--- config.mk ---
export PLATFORM = ihp-sg13g2
export DESIGN_NAME = lsu_mem_stage
export DESIGN_NICKNAME = d
export VERILOG_FILES = /design/src/rtl/lsu_mem_stage_pkg.sv /design/src/rtl/lsu_mem_stage_load_extend.sv /design/src/rtl/lsu_mem_stage.sv
export SDC_FILE = /design/constraint.sdc
export NUM_CORES = 1
export LEC_CHECK = 0
export BUFFER_PORTS_ARGS = -buffer_cell sg13g2_buf_2
export CAP_MARGIN = 20
export CORE_UTILIZATION = 59
export CTS_BUF_LIST = sg13g2_buf_2
export DETAILED_ROUTE_END_ITERATION = 8
export PLACE_DENSITY_LB_ADDON = 0.3
export SYNTH_ARGS = -nofsm -noshare
export SYNTH_HDL_FRONTEND = slang
export SYNTH_HIERARCHICAL = 1
export SYNTH_SLANG_ARGS = --single-unit
--- constraint.sdc ---
create_clock -name clk -period 1.9 [get_ports clk]
set_input_delay 0.38 -clock clk [delete_from_list [all_inputs] [get_ports clk]]
set_output_delay 0.38 -clock clk [all_outputs]
set_load 0.005 [all_outputs]
--- src/rtl/lsu_mem_stage_pkg.sv ---
// Shared encodings for the LSU memory stage: access sizes, FSM states and
// the alignment / byte-enable helpers used by the top.
package lsu_mem_stage_pkg;

    localparam logic [1:0] LSU_BYTE = 2'b00;
    localparam logic [1:0] LSU_HALF = 2'b01;
    localparam logic [1:0] LSU_WORD = 2'b10;

    typedef enum logic [1:0] {
        LSU_IDLE = 2'b00,
        LSU_REQ  = 2'b01,
        LSU_WAIT = 2'b10
    } lsu_state_e;

    // Load+store together has no legal meaning and is reported as a fault.
    function automatic logic lsu_misaligned(input logic       load,
                                            input logic       store,
                                            input logic [1:0] size,
                                            input logic [1:0] off);
        logic bad;
        bad = load & store;
        case (size)
            LSU_BYTE: bad = bad;
            LSU_HALF: bad = bad | off[0];
            default:  bad = bad | (off != 2'b00);
        endcase
        return bad;
    endfunction

endpackage

--- src/rtl/lsu_mem_stage_load_extend.sv ---
// Combinational load lane select and sign/zero extension of the returned word.
// Latency 0; no flow control.
module load_extend
    import lsu_mem_stage_pkg::*;
(
    input  logic [31:0] i_rdata,
    input  logic [1:0]  i_off,
    input  logic [1:0]  i_size,
    input  logic        i_signed,
    output logic [31:0] o_data
);

    logic [7:0]  w_byte;
    logic [15:0] w_half;

    always_comb begin
        w_byte = i_rdata[7:0];
        case (i_off)
            2'd0: w_byte = i_rdata[7:0];
            2'd1: w_byte = i_rdata[15:8];
            2'd2: w_byte = i_rdata[23:16];
            default: w_byte = i_rdata[31:24];
        endcase
        w_half = i_off[1] ? i_rdata[31:16] : i_rdata[15:0];

        case (i_size)
            LSU_BYTE: o_data = {{24{i_signed & w_byte[7]}}, w_byte};
            LSU_HALF: o_data = {{16{i_signed & w_half[15]}}, w_half};
            default:  o_data = i_rdata;
        endcase
    end

endmodule

--- src/rtl/lsu_mem_stage.sv ---
// MIPS150 memory stage: ALU pass-through, load/store issue to data memory, misalign faults.
// Non-memory op / fault: 1 cycle. Memory ops stall execute (ex_ready=0) until the store handshakes or the load data returns.
module lsu_mem_stage
    import lsu_mem_stage_pkg::*;
#(
    parameter int ADDR_W = 32,
    parameter int DATA_W = 32
) (
    input  logic              clk,
    input  logic              rst,
    input  logic              ex_valid,
    output logic              ex_ready,
    input  logic              ex_load,
    input  logic              ex_store,
    input  logic [1:0]        ex_size,
    input  logic              ex_signed,
    input  logic [ADDR_W-1:0] alu_out,
    input  logic [DATA_W-1:0] ex_wdata,
    input  logic [4:0]        ex_rd,
    output logic              mem_req,
    input  logic              mem_ready,
    output logic [ADDR_W-1:0] mem_addr,
    output logic [3:0]        mem_we,
    output logic [DATA_W-1:0] mem_wdata,
    input  logic              mem_rvalid,
    input  logic [DATA_W-1:0] mem_rdata,
    output logic              wb_valid,
    output logic [4:0]        wb_rd,
    output logic [DATA_W-1:0] wb_data,
    output logic              exc_misalign,
    output logic [ADDR_W-1:0] exc_addr
);

    lsu_state_e r_state, w_state_nxt;

    logic              r_mem_req;
    logic [ADDR_W-1:0] r_mem_addr;
    logic [3:0]        r_mem_we;
    logic [DATA_W-1:0] r_mem_wdata;
    logic              r_wb_valid;
    logic [4:0]        r_wb_rd;
    logic [DATA_W-1:0] r_wb_data;
    logic              r_exc;
    logic [ADDR_W-1:0] r_exc_addr;

    logic              r_is_load;
    logic [1:0]        r_size;
    logic              r_signed;
    logic [4:0]        r_rd;
    logic [1:0]        r_off;

    logic              w_is_mem;
    logic              w_misalign;
    logic              w_accept;
    logic [3:0]        w_be;
    logic [DATA_W-1:0] w_wdata;
    logic [DATA_W-1:0] w_load_data;

    assign ex_ready   = (r_state == LSU_IDLE);
    assign w_accept   = ex_valid & ex_ready;
    assign w_is_mem   = ex_load | ex_store;
    assign w_misalign = lsu_misaligned(ex_load, ex_store, ex_size, alu_out[1:0]);

    always_comb begin
        w_be    = 4'b1111;
        w_wdata = ex_wdata;
        case (ex_size)
            LSU_BYTE: begin
                w_be    = 4'b0001 << alu_out[1:0];
                w_wdata = {4{ex_wdata[7:0]}};
            end
            LSU_HALF: begin
                w_be    = 4'b0011 << alu_out[1:0];
                w_wdata = {2{ex_wdata[15:0]}};
            end
            default: ;
        endcase
    end

    load_extend u_load_extend (
        .i_rdata  (mem_rdata),
        .i_off    (r_off),
        .i_size   (r_size),
        .i_signed (r_signed),
        .o_data   (w_load_data)
    );

    always_ff @(posedge clk) begin
        if (rst) r_state <= LSU_IDLE;
        else     r_state <= w_state_nxt;
    end

    always_comb begin
        w_state_nxt = r_state;
        case (r_state)
            LSU_IDLE: if (w_accept && w_is_mem && !w_misalign) w_state_nxt = LSU_REQ;
            LSU_REQ:  if (mem_ready) w_state_nxt = r_is_load ? LSU_WAIT : LSU_IDLE;
            LSU_WAIT: if (mem_rvalid) w_state_nxt = LSU_IDLE;
            default:  w_state_nxt = LSU_IDLE;
        endcase
    end

    always_ff @(posedge clk) begin
        if (rst) begin
            r_mem_req   <= 1'b0;
            r_mem_addr  <= '0;
            r_mem_we    <= 4'b0000;
            r_mem_wdata <= '0;
            r_wb_valid  <= 1'b0;
            r_wb_rd     <= 5'd0;
            r_wb_data   <= '0;
            r_exc       <= 1'b0;
            r_exc_addr  <= '0;
            r_is_load   <= 1'b0;
            r_size      <= LSU_WORD;
            r_signed    <= 1'b0;
            r_rd        <= 5'd0;
            r_off       <= 2'd0;
        end else begin
            r_wb_valid <= 1'b0;
            r_exc      <= 1'b0;
            case (r_state)
                LSU_IDLE: begin
                    if (w_accept) begin
                        if (!w_is_mem) begin
                            r_wb_valid <= 1'b1;
                            r_wb_data  <= alu_out;
                            r_wb_rd    <= ex_rd;
                        end else if (w_misalign) begin
                            r_exc      <= 1'b1;
                            r_exc_addr <= alu_out;
                        end else begin
                            r_mem_req   <= 1'b1;
                            r_mem_addr  <= {alu_out[ADDR_W-1:2], 2'b00};
                            r_mem_we    <= ex_store ? w_be : 4'b0000;
                            r_mem_wdata <= w_wdata;
                            r_is_load   <= ex_load;
                            r_size      <= ex_size;
                            r_signed    <= ex_signed;
                            r_rd        <= ex_rd;
                            r_off       <= alu_out[1:0];
                        end
                    end
                end
                LSU_REQ: begin
                    if (mem_ready) begin
                        r_mem_req <= 1'b0;
                        r_mem_we  <= 4'b0000;
                    end
                end
                LSU_WAIT: begin
                    if (mem_rvalid) begin
                        r_wb_valid <= 1'b1;
                        r_wb_rd    <= r_rd;
                        r_wb_data  <= w_load_data;
                    end
                end
                default: ;
            endcase
        end
    end

    assign mem_req      = r_mem_req;
    assign mem_addr     = r_mem_addr;
    assign mem_we       = r_mem_we;
    assign mem_wdata    = r_mem_wdata;
    assign wb_valid     = r_wb_valid;
    assign wb_rd        = r_wb_rd;
    assign wb_data      = r_wb_data;
    assign exc_misalign = r_exc;
    assign exc_addr     = r_exc_addr;

endmodule

# After elaboration in Yosys (flattened, before gate mapping)
# Index checks and enable logic that the tools add are counted.
dict set report totals {
  word_cells 92
  in_bits 111
  ff_bits 151
  output_inout_bits 141
}
dict set report classes {
  shift 2
  n_reduce_logical 16
  n_eq_ne 13
  muxes 35
  bitwise 11
}
# cell n
set ops {}
lappend ops {{case mux 32 bit (2 select lines)} 3}
lappend ops {{two-way mux 32 bit} 3}
lappend ops {{case mux 8 bit (3 select lines)} 1}
lappend ops {{two-way mux 4 bit} 5}
lappend ops {{two-way mux 16 bit} 1}
lappend ops {{case mux 4 bit (2 select lines)} 2}
lappend ops {{two-way mux 5 bit} 3}
lappend ops {{AND reduction 4 bit} 3}
lappend ops {{case mux 5 bit (2 select lines)} 1}
lappend ops {{== test 2 x 1 -> 1 bit, second input constant} 4}
lappend ops {{zero test 2 bit} 4}
lappend ops {{two-way mux 1 bit} 8}
lappend ops {{two-way mux 2 bit} 4}
lappend ops {{inequality test 2 bit, second input constant} 4}
lappend ops {{inequality test 2 x 1 -> 1 bit, second input constant} 3}
lappend ops {{case mux 1 bit (2 select lines)} 3}
lappend ops {{case mux 2 bit (3 select lines)} 1}
lappend ops {{nonzero test 2 bit} 3}
lappend ops {{AND reduction 5 bit} 1}
lappend ops {{AND 1 bit} 4}
lappend ops {{== test 2 bit, second input constant} 2}
lappend ops {{inverter 1 bit} 4}
lappend ops {{OR reduction 4 bit} 1}
lappend ops {{<< shifter 1 x 2 -> 4 bit, first input constant} 1}
lappend ops {{other kinds (5)} 8}

# Depth between registers and ports, before layout
# Gate-level depths: netlist (run 1).
dict set report logic_depth {
  depth_word 7
  depth_mapped 10
  mapped_depth_nobuf 7
}

# By module
# The synthesis (run 1) kept the hierarchy.
# module instances cells_per_inst seq_area_each_um2 area_per_inst_um2
set by_module_without_submodules {}
lappend by_module_without_submodules {lsu_mem_stage 1 794 7397.3 14355.5}
lappend by_module_without_submodules {load_extend 1 126 0.0 1285.8}

# Worst setup path before layout (run 1)
# No wires, ideal clock.
dict set report synth_path {
  path_kind {input-to-reg}
  start {input mem_rdata[15]}
  end {register r_wb_data[21], in the netlist wb_data[21]}
  setup_time_ns 0.126
  n_path_buf 2
  cell_stages 8
  setup_slack_ns 0.644
  arrival_time_ns 1.131
  required_time_ns 1.774
  cell_sequence {mux2_1 a221oi_1 buf_4 buf_16 a21oi_2 mux2_1 nor3_1 nor3_1}
}
dict set report synth_between {
  elab_chain_len 5
  elab_cells_between_ends 7
  classes_between {5 x mux; 2 x bitwise}
}
# item line
set synth_lines {}
lappend synth_lines {{start, declared} lsu_mem_stage.sv:26} ;# input logic [DATA_W-1:0] mem_rdata,
lappend synth_lines {{case mux 8 bit (3 select lines) / two-way mux 16 bit (equally long branches)} {lsu_mem_stage_load_extend.sv:18, lsu_mem_stage_load_extend.sv:24}}
lappend synth_lines {{AND 1 bit, on equally long branches} {lsu_mem_stage_load_extend.sv:27, lsu_mem_stage_load_extend.sv:28}}
lappend synth_lines {{case mux 32 bit (2 select lines) *} lsu_mem_stage_load_extend.sv:26} ;# case (i_size)
lappend synth_lines {{named net w_load_data[21]} lsu_mem_stage.sv:57} ;# logic [DATA_W-1:0] w_load_data;
lappend synth_lines {{two-way mux 32 bit *} lsu_mem_stage.sv:152} ;# if (mem_rvalid) begin
lappend synth_lines {{case mux 32 bit (2 select lines) *} lsu_mem_stage.sv:122} ;# case (r_state)
lappend synth_lines {{end signal, assigned} lsu_mem_stage.sv:127} ;# r_wb_data <= alu_out;
lappend synth_lines {{end signal, assigned} lsu_mem_stage.sv:155} ;# r_wb_data <= w_load_data;
lappend synth_lines {{end, declared} lsu_mem_stage.sv:42} ;# logic [DATA_W-1:0] r_wb_data;
# Mark *: on every way through the listed nets, which the timed path passes. The rest lies on a longest branch. The select of a mux whose other input is x is not followed.
# A chain may end at the register's enable or synchronous reset.

# Worst setup path in the final report (run 1)
dict set report layout_path {
  start {register r_off[1]}
  end {register r_wb_data[24], in the netlist wb_data[24]}
}
dict set report layout_between {
  elab_chain_len 6
  elab_cells_between_ends 10
  classes_between {2 x eq/ne; 5 x mux; 2 x bitwise; 1 x reduce/logical}
}
# item line
set layout_lines {}
lappend layout_lines {{start, declared} lsu_mem_stage.sv:50} ;# logic [1:0] r_off;
lappend layout_lines {{start signal, assigned} lsu_mem_stage.sv:141} ;# r_off <= alu_out[1:0];
lappend layout_lines {{== test 2 bit (tied with other cells)} lsu_mem_stage_load_extend.sv:18} ;# case (i_off)
lappend layout_lines {{case mux 8 bit (3 select lines)} lsu_mem_stage_load_extend.sv:18}
lappend layout_lines {{AND 1 bit} lsu_mem_stage_load_extend.sv:27} ;# LSU_BYTE: o_data = {{24{i_signed & w_byte[7]}}, w_byte};
lappend layout_lines {{case mux 32 bit (2 select lines) *} lsu_mem_stage_load_extend.sv:26}
lappend layout_lines {{named net w_load_data[24]} lsu_mem_stage.sv:57}
lappend layout_lines {{two-way mux 32 bit *} lsu_mem_stage.sv:152}
lappend layout_lines {{case mux 32 bit (2 select lines) *} lsu_mem_stage.sv:122}
# Marks and branches as above.

==> results of run 1 <==
## metrics by stage
stage | instance area (sq um) | util
6_report | 19200 | 0.745
4_1_cts | 19200 | 0.745
5_1_grt | 19200 | 0.745
3_3_place_gp | 18700 | 0.726
3_5_place_dp | 18700 | 0.726
2_1_floorplan | 16700 | -
## logic make-up (layout without fill, tap and decap cells)
logic type	count (synthesis)	count (layout)	synth area share
AOI/OAI and AO/OA	300	300	0.183
buffers and inverters	125	481	0.101
and+or+nand+nor	270	270	0.159
muxes	72	72	0.0836
other	2	153	0.000928
DFF	151	151	0.473
## tightest hold or removal path, stage by stage
cell and delay, ns:
buf_2 0.07, nand3_1 0.04, a21oi_1 0.05
## cell usage in the layout, fill, tap and decap left out, types with 3 or more instances in the layout
cell type and count:
nand3_1 95, nor3_1 101, dfrbpq_1 151, a21o_1 15, mux2_1 71, buf_4 4, nor3_2 8, nand2_1 25
inv_1 31, nand4_1 3, buf_2 306, nor2_1 10, a21oi_1 154, tiehi 151, o21ai_1 103, nor2b_1 13
buf_1 139, a22oi_1 17, a21oi_2 10, and2_1 4
## routing by layer
| metal | global-route usage | wire length, microns | vias up | share of wire |
|---|---|---|---|---|
| Metal5 | 0 | 11 | - | 0.00027 |
| Metal4 | 0.00215 | 1950 | 2 | 0.048 |
| Metal3 | 0.214 | 18100 | 328 | 0.45 |
| Metal2 | 0.335 | 20200 | 3911 | 0.50 |
| Metal1 | - | - | 4272 | - |
## flip-flops by register name (all words and copies together), names as in the netlist
name and flops:
r_off 2, wb_rd 5, r_state 2, wb_data 32, r_is_load 1, r_rd 5
wb_valid 1, exc_misalign 1, exc_addr 32, r_signed 1, mem_req 1, mem_addr 30
mem_we 4, mem_wdata 32, r_size 2
## power groups by stage
stage               Sequential (mW)  Clock (mW)  Combinational [mW]
floorplan                      4.58           0               0.552
finish                         4.52        1.34               0.857
global placement               4.59           0               0.819
CTS                            4.52        1.33               0.841
global route                   4.52        1.48               0.939
detailed placement             4.59           0               0.837
## area by class of cell
class	count	area (sq um)	share of cell area
Tie cell	153	1110	0.0578
Sequential cell	151	7400	0.385
Inverter	22	120	0.00624
Clock inverter	9	49.0	0.00255
Multi-Input combinational cell	642	6660	0.347
Clock buffer	49	445	0.0232
Timing Repair Buffer	401	3420	0.178
## worst paths after layout
| path | endpoint |
|---|---|
| setup / recovery | wb_data[24]$_SDFFE_PP0P_ |
| setup reg to reg | wb_data[24]$_SDFFE_PP0P_ |
| hold / removal | mem_addr[15]$_SDFFE_PP0P_ |
| hold reg to reg | wb_rd[2]$_SDFFE_PP0P_ |
==> impl_metrics.json, run 1 <==
{
  "period_share": 0.800,
  "cap_violations": 0,
  "synth_top_cells_by_count": "a21oi_1 (154), dfrbpq_1 (151), o21ai_1 (103), nor3_1 (101), nand3_1 (95)",
  "hp-start": "alu_out[15]",
  "tightest_slew_ns": 0.445,
  "post_cts.repair.setup_buffers": 0,
  "ys_seq_area_frac": 0.473,
  "gp_congestion": 0.593,
  "holdBufCountCts": 0,
  "dp.cells": 1369,
  "antenna_cells": 0,
  "synth_area_sq_um": 15600,
  "dpl.hpwl_microns": 32600,
  "fmax_ghz": 0.658,
  "pre_cts_slack_ns": 0.310,
  "die_area_sq_um": 39100,
  "rsz0062_at_grt": "no",
  "ir_drop_v": 0.00583,
  "clkTransAtPathRegs_ns": 0.07,
  "rows": 42,
  "vias": 8513,
  "synth_cell_types": 31,
  "taps": 0,
  "syn_area_per_cell_sq_um": 17.0,
  "comb_power_share": 0.128,
  "crit_cells": 8,
  "status": "finished with violations",
  "detail_route.wirelength_microns": 40300,
  "worst-path-max-fanout": 8,
  "core_sq_um": 25800,
  "synth_area_leader_cell": "dfrbpq_1",
  "cts-root-buf": "buf_2",
  "drc": 0,
  "cp.arrival_ns": 1.83,
  "syn_to_final_growth_pct": 22.7,
  "drv_fanout": 1,
  "critPathKind": "reg -> reg",
  "fin_cells": 1427,
  "slowest_delay_ns": 0.29,
  "synthCells": 920,
  "clkPwrFrac": 0.200,
  "setup_slack_ns": 0.381,
  "r2r_start": "r_off[1]$_SDFFE_PP0P_",
  "pwr-share-seq": 0.673,
  "synth_area_leaders": "dfrbpq_1 (47%), a21oi_1 (8.9%), mux2_1 (8.2%)",
  "hold_path.class": "in -> reg",
  "final_nets": 1531,
  "gr-usage-all-layers": 0.135,
  "cts.sinks": 151,
  "p_leak_nw": 512,
  "grt_pass1_vias": 8633,
  "violations": "fanout limit",
  "cts_buffers": 49,
  "min_path_cells": 3,
  "cts_tree": "done",
  "synth_most_common_cell": "a21oi_1",
  "cp_cell_sequence": "mux2_1, a221oi_1, buf_1, buf_1, a21oi_2, mux2_1, nor3_1, nor3_1",
  "required_ns": 2.22,
  "total_power_mw": 6.71,
  "ant_nets": 0,
  "num_io_pins": 252,
  "finalMaxSlewViolations": 0,
  "cp-end-kind": "register",
  "die_y_microns": 198,
  "cp_top_family": "buffers and inverters",
  "fin_tns_setup_ns": 0,
  "grt_pass1_wl_microns": 60100,
  "internal_power_mw": 5.33,
  "yosysWarnings": 4,
  "yosys.area.top_type_share": 0.473,
  "switching_share": 0.207,
  "grt_max_degree": 17,
  "crit_path_top_delay_cell": "dfrbpq_1",
  "dr.pass1.iters": 5,
  "portBuffers": 249,
  "synth-seq-cells": 151,
  "critPathBufInv": 2,
  "worstRegToRegCells": 8,
  "setup_viol": 0,
  "drive_gt1_frac": 0.236,
  "grt.overflow.total": 0,
  "powerDensity_nw_per_um2": 350,
  "start_util": 0.607,
  "clockBufferDepth": 3,
  "finalHoldViolCount": 0,
  "rrSetupSlack_ns": 0.38,
  "switching_power_mw": 1.39,
  "wire_per_inst_microns": 28.2,
  "period_minus_slack_ns": 1.52,
  "clock_latency_ns": 0.45,
  "htree_levels": 5,
  "clock_skew_ns": 0.0216,
  "nFillCells": 1187,
  "cp-start-kind": "register",
  "antenna_found_initial": 0,
  "synthFlopType": "dfrbpq_1",
  "die_w_microns": 198,
  "post_drt_via_cell_ratio": 5.97,
  "cts_resized": 0,
  "slew_headroom": 0.823,
  "holdWs_ns": 0.125,
  "cp-startpoint": "r_off[1]$_SDFFE_PP0P_",
  "dr.first_iter.drc_count": 679
}
(Power assumes the default switching activity.)
==> run 2, diff against run 1 <==
--- a/config.mk
+++ b/config.mk
@@ -7,7 +7,7 @@
 export LEC_CHECK = 0
 export BUFFER_PORTS_ARGS = -buffer_cell sg13g2_buf_2
 export CAP_MARGIN = 20
-export CORE_UTILIZATION = 59
+export CORE_UTILIZATION = 50
 export CTS_BUF_LIST = sg13g2_buf_2
 export DETAILED_ROUTE_END_ITERATION = 8
 export PLACE_DENSITY_LB_ADDON = 0.3
==> constraint.sdc (replaced) <==
create_clock -name clk -period 1.36 [get_ports clk]
set_input_delay 0.272 -clock clk [delete_from_list [all_inputs] [get_ports clk]]
set_output_delay 0.272 -clock clk [all_outputs]
set_load 0.005 [all_outputs]
==> run 2 against run 1 <==
Net effect:
- the run still ends with fanout limit unresolved
- sequential power rose by 40%
- sequential share of layout area is 2.5 points lower
- non-clock buffer count is 77 higher
- critical endpoint is now wb_data[8]$_SDFFE_PP0P_
==> impl_metrics.json, run 2 (synthesis gave the netlist of run 1 again) <==
{
  "ir_drop_v": 0.00793,
  "grt_pass1_vias": 8742,
  "violations": "fanout limit",
  "detail_route.wirelength_microns": 41900,
  "fmax_ghz": 0.762,
  "period_share": 0.965,
  "wire_per_inst_microns": 27.8,
  "htree_levels": 5,
  "ant_nets": 0,
  "gp_congestion": 0.595,
  "min_path_cells": 3,
  "die_y_microns": 212,
  "dr.first_iter.drc_count": 638,
  "worstRegToRegCells": 9,
  "portBuffers": 249,
  "layout_commonest_cell": "buf_2",
  "powerDensity_nw_per_um2": 465,
  "r2r_start": "r_off[1]$_SDFFE_PP0P_",
  "final_nets": 1608,
  "clkTransAtPathRegs_ns": 0.06,
  "metal3WireLength_microns": 18600,
  "clock_skew_ns": 0.0186,
  "antenna_found_initial": 0,
  "grt_pass1_wl_microns": 61800,
  "wl_metal4_microns": 1730,
  "num_io_pins": 252,
  "cp.arrival_ns": 1.61,
  "cp-end-kind": "register",
  "required_ns": 1.66,
  "rrSetupSlack_ns": 0.05,
  "start_util": 0.511,
  "finalHoldViolCount": 0,
  "post_drt_via_cell_ratio": 5.87,
  "drt-metal2-wl_microns": 21600,
  "cts_tree": "done",
  "p_leak_nw": 747,
  "fin_tns_setup_ns": 0,
  "rows": 46,
  "worst-path-max-fanout": 6,
  "grt_max_degree": 17,
  "crit_top_cell": "nor3_1",
  "die_area_sq_um": 44900,
  "tightest_slew_ns": 0.288,
  "r2r_end": "wb_data[8]$_SDFFE_PP0P_",
  "grt.overflow.total": 0,
  "cp_cell_sequence": "buf_2, nor2b_2, buf_1, a21o_1, a22oi_1, nand2_1, mux2_1, nor3_1, nor3_1",
  "period_minus_slack_ns": 1.31,
  "cap_violations": 0,
  "hp-start": "ex_wdata[6]",
  "drive_gt1_frac": 0.258,
  "critPathBufInv": 2,
  "drc": 0,
  "clockBufferDepth": 3,
  "vias": 8824,
  "dr.pass1.iters": 5,
  "cts.sinks": 151,
  "finalMaxSlewViolations": 0,
  "cts-root-buf": "buf_2",
  "cts_buffers": 49,
  "crit_path_top_delay_cell": "dfrbpq_1",
  "critPathKind": "reg -> reg",
  "cp-start-kind": "register",
  "holdWs_ns": 0.0582,
  "die_w_microns": 212,
  "cp_top_family": "simple AND/OR/NAND/NOR gates",
  "status": "finished with violations",
  "slew_headroom": 0.885,
  "clock_latency_ns": 0.45,
  "syn_to_final_growth_pct": 31.3,
  "slowest_delay_ns": 0.24,
  "gr-usage-all-layers": 0.120,
  "hold_path.class": "in -> reg",
  "taps": 0,
  "core_sq_um": 30600,
  "drv_fanout": 1,
  "min_to": "mem_wdata[6]$_SDFFE_PP0P_",
  "dpl.hpwl_microns": 33900,
  "setup_viol": 0,
  "final_cell_mix": "buf_2 (330), a21oi_1 (154), tiehi (151)",
  "antenna_cells": 0
}
[run 2: cell types whose count changed in the layout (fill, tap and decap cells not counted), sizes merged]
cell / change
dlygate4sd3: +45
buf: +32
[run 2: worst max path at each step]
stage,depth (start not counted),to,from
floorplan,9,wb_data[21]$_SDFFE_PP0P_,r_off[1]$_SDFFE_PP0P_
global placement,9,wb_data[22]$_SDFFE_PP0P_,mem_rdata[31]
detailed placement,6,wb_data[29]$_SDFFE_PP0P_,ex_valid
CTS,9,wb_data[8]$_SDFFE_PP0P_,r_off[1]$_SDFFE_PP0P_
global route,9,wb_data[12]$_SDFFE_PP0P_,r_off[1]$_SDFFE_PP0P_
finish,9,wb_data[8]$_SDFFE_PP0P_,r_off[1]$_SDFFE_PP0P_
[run 2: final cells by class]
class                           count  area (sq um)
Inverter                           22           120
Fill cell                        1560         10100
Timing Repair Buffer              478          4760
Multi-Input combinational cell    642          6660
Tie cell                          153          1110
Sequential cell                   151          7400
Clock inverter                      9          49.0
Clock buffer                       49           445
[run 2: worst register-to-register path, stage delays in order, from the launching register on]
cell and delay (ns):
dfrbpq_1 0.24, buf_2 0.13, nor2b_2 0.17, buf_1 0.13
a21o_1 0.12, a22oi_1 0.06, nand2_1 0.07, mux2_1 0.12
nor3_1 0.04, nor3_1 0.10
[run 2: per-stage QoR]
stage	cells	cell area, sq um	power [mW]	setup WS (ns)	util
floorplan	1071	16700	7.16	0.122	-
finish	1504	20500	9.56	0.0478	0.670
global placement	1398	19300	7.67	0.0533	0.629
global route	1504	20500	9.89	-0.0137	0.670
detailed placement	1398	19300	7.69	0.0239	0.629
CTS	1467	19900	9.48	0.0396	0.651
[run 2: per-layer routing]
layer | global-route usage | part of all wire
Metal5 | 0 | 0.000048
Metal4 | 0.000986 | 0.041
Metal3 | 0.190 | 0.44
Metal2 | 0.301 | 0.52
[run 2: power breakdown]
group | total, mW | internal (mW) | switching (mW)
logic | 1.38 | 0.643 | 0.738
clock network | 1.86 | 0.730 | 1.13
registers | 6.31 | 6.23 | 0.0876
total | 9.56 | 7.60 | 1.96
[run 2: timing repair]
| item | in CTS | in global routing |
|---|---|---|
| hold buffers | 11 | 34 |
| gates resized for setup | 0 | 2 |
| setup endpoints to repair | 0 | 10 |
| endpoints found under the hold margin | 12 | 57 |
| setup buffers | 0 | 3 |
==> run 3, diff against run 2 <==
--- a/config.mk
+++ b/config.mk
@@ -10,7 +10,8 @@
 export CORE_UTILIZATION = 50
 export CTS_BUF_LIST = sg13g2_buf_2
 export DETAILED_ROUTE_END_ITERATION = 8
-export PLACE_DENSITY_LB_ADDON = 0.3
+export PLACE_DENSITY_LB_ADDON = 0.05
+export RECOVER_POWER = 50
 export SYNTH_ARGS = -nofsm -noshare
 export SYNTH_HDL_FRONTEND = slang
 export SYNTH_HIERARCHICAL = 1
==> constraint.sdc (replaced) <==
create_clock -name clk -period 1.36 [get_ports clk]
set_input_delay 0.272 -clock clk [delete_from_list [all_inputs] [get_ports clk]]
set_output_delay 0.272 -clock clk [all_outputs]
set_load 0.05 [all_outputs]
==> run 3 against run 2 <==
Net effect:
- the flow still finishes with violations (fanout limit)
- fmax fell by 1.4%
- combinational power rose by 20%
- register-to-register slack improved by 0.02 ns
- clock power barely moved
- via count fell by 2.9%
- critical path depth fell by 1
- wire length barely moved
- total power rose by 2.8%
- count of clock-buffer cells in the layout did not move
==> impl_metrics.json, run 3 (synthesis gave the netlist of run 1 again) <==
{
  "switching_power_mw": 2.26,
  "num_io_pins": 252,
  "cp-startpoint": "ex_load",
  "pwr-share-seq": 0.642,
  "switching_share": 0.230,
  "grt.overflow.total": 0,
  "dr.first_iter.drc_count": 498,
  "fmax_ghz": 0.751,
  "drt-metal2-wl_microns": 21000,
  "syn_to_final_growth_pct": 30.5,
  "cap_violations": 0,
  "cp.arrival_ns": 1.63,
  "finalHoldViolCount": 0,
  "portBuffers": 249,
  "r2r_start": "r_off[0]$_SDFFE_PP0P_",
  "clock_latency_ns": 0.45,
  "internal_power_mw": 7.56,
  "p_leak_nw": 733,
  "finalMaxSlewViolations": 0,
  "violations": "fanout limit",
  "period_minus_slack_ns": 1.33,
  "comb_power_share": 0.169,
  "required_ns": 1.65,
  "drc": 0,
  "tightest_slew_ns": 0.289,
  "grt_pass1_wl_microns": 61900,
  "powerDensity_nw_per_um2": 481,
  "die_w_microns": 212,
  "taps": 0,
  "slew_headroom": 0.885,
  "wl_metal4_microns": 1420,
  "die_y_microns": 212,
  "gr-usage-all-layers": 0.121,
  "drv_fanout": 1,
  "holdWs_ns": 0.0562,
  "critPathKind": "in -> reg",
  "dpl.hpwl_microns": 33900,
  "fin_tns_setup_ns": 0,
  "period_share": 0.979,
  "layout_commonest_cell": "buf_1",
  "cts.sinks": 151,
  "core_sq_um": 30600,
  "start_util": 0.511,
  "cp-end-kind": "register",
  "wire_per_inst_microns": 27.7,
  "antenna_found_initial": 0,
  "fin_cells": 1511,
  "grt_max_degree": 17,
  "clock_skew_ns": 0.0236,
  "detail_route.wirelength_microns": 41900,
  "ant_nets": 0,
  "htree_levels": 5,
  "gp_congestion": 0.574,
  "ir_drop_v": 0.00731,
  "metal3WireLength_microns": 19500,
  "clkTransAtPathRegs_ns": 0.06,
  "vias": 8570,
  "cts-root-buf": "buf_2",
  "hold_path.class": "in -> reg",
  "dp.cells": 1403,
  "drive_gt1_frac": 0.176,
  "rows": 46,
  "clockBufferDepth": 3,
  "antenna_cells": 0,
  "cts_buffers": 49,
  "status": "finished with violations",
  "setup_viol": 0,
  "clkPwrFrac": 0.189,
  "worst-path-max-fanout": 8,
  "post_drt_via_cell_ratio": 5.67,
  "cts_tree": "done",
  "dr.pass1.iters": 5,
  "dr.max_layer_used": "Metal5",
  "die_area_sq_um": 44900,
  "hp-start": "ex_wdata[6]",
  "nFillCells": 1667,
  "total_power_mw": 9.82,
  "final_cell_mix": "buf_1 (255), buf_2 (198), a21oi_1 (154)",
  "final_nets": 1615,
  "cp-start-kind": "input pin",
  "grt_pass1_vias": 8780
}
-- run 3: cell count changes in the layout (fill, tap and decap cells not counted), sizes merged --
cell | previous run | this run
buf | 482 | 490
dlygate4sd3 | 45 | 44
-- run 3: power by group through the flow --
stage | registers, mW | clock network, mW | logic, mW
3_5_place_dp | 6.41 | 0 | 1.62
4_1_cts | 6.31 | 1.87 | 1.64
2_1_floorplan | 6.71 | 0 | 0.779
6_report | 6.31 | 1.86 | 1.66
5_1_grt | 6.31 | 2.08 | 1.79
3_3_place_gp | 6.41 | 0 | 1.61
-- run 3: per-stage QoR --
stage,setup slack (ns),cell area [sq um],utilization
floorplan,0.122,16700,-
global placement,0.0378,19400,0.633
detailed placement,0.00336,19400,0.633
CTS,0.00997,20000,0.654
global route,-0.00954,20400,0.666
finish,0.0292,20400,0.666
-- run 3: path summary, 6_finish.rpt --
kind | depth (start not counted) | slack [ns] | endpoint
max | 8 | 0.03 | mem_addr[5]$_SDFFE_PP0P_
min | 3 | 0.06 | mem_wdata[6]$_SDFFE_PP0P_
max reg2reg | 9 | 0.07 | wb_data[30]$_SDFFE_PP0P_
min reg2reg | 2 | 0.30 | wb_data[20]$_SDFFE_PP0P_
-- run 3: what timing repair did --
item                                   CTS  global route
gates resized for setup                  0             8
hold buffers                             9            35
setup endpoints to repair                0            20
setup buffers                            0             6
endpoints found under the hold margin   10            56
-- run 3: area by class of cell --
type | count | area [sq um] | share of cell area
clock inverter | 9 | 49.0 | 0.00240
sequential | 151 | 7400 | 0.363
inverter | 22 | 122 | 0.00596
tie | 153 | 1110 | 0.0544
timing repair buffer | 485 | 4610 | 0.226
clock buffer | 49 | 445 | 0.0218
multi-input combinational | 642 | 6670 | 0.327
-- run 3: critical path, cell delays in order --
cell and delay (ns):
dlygate4sd3_1 0.38, buf_2 0.11, nand2_1 0.06, and3_1 0.26, buf_2 0.19, buf_1 0.16, nand3_1 0.10, a21oi_1 0.08
-- run 3: per-layer routing --
layer / track usage / up-vias
Metal5: 0 / -
Metal4: 0.00148 / 2
Metal3: 0.200 / 217
Metal2: 0.291 / 3910
Metal1: - / 4441
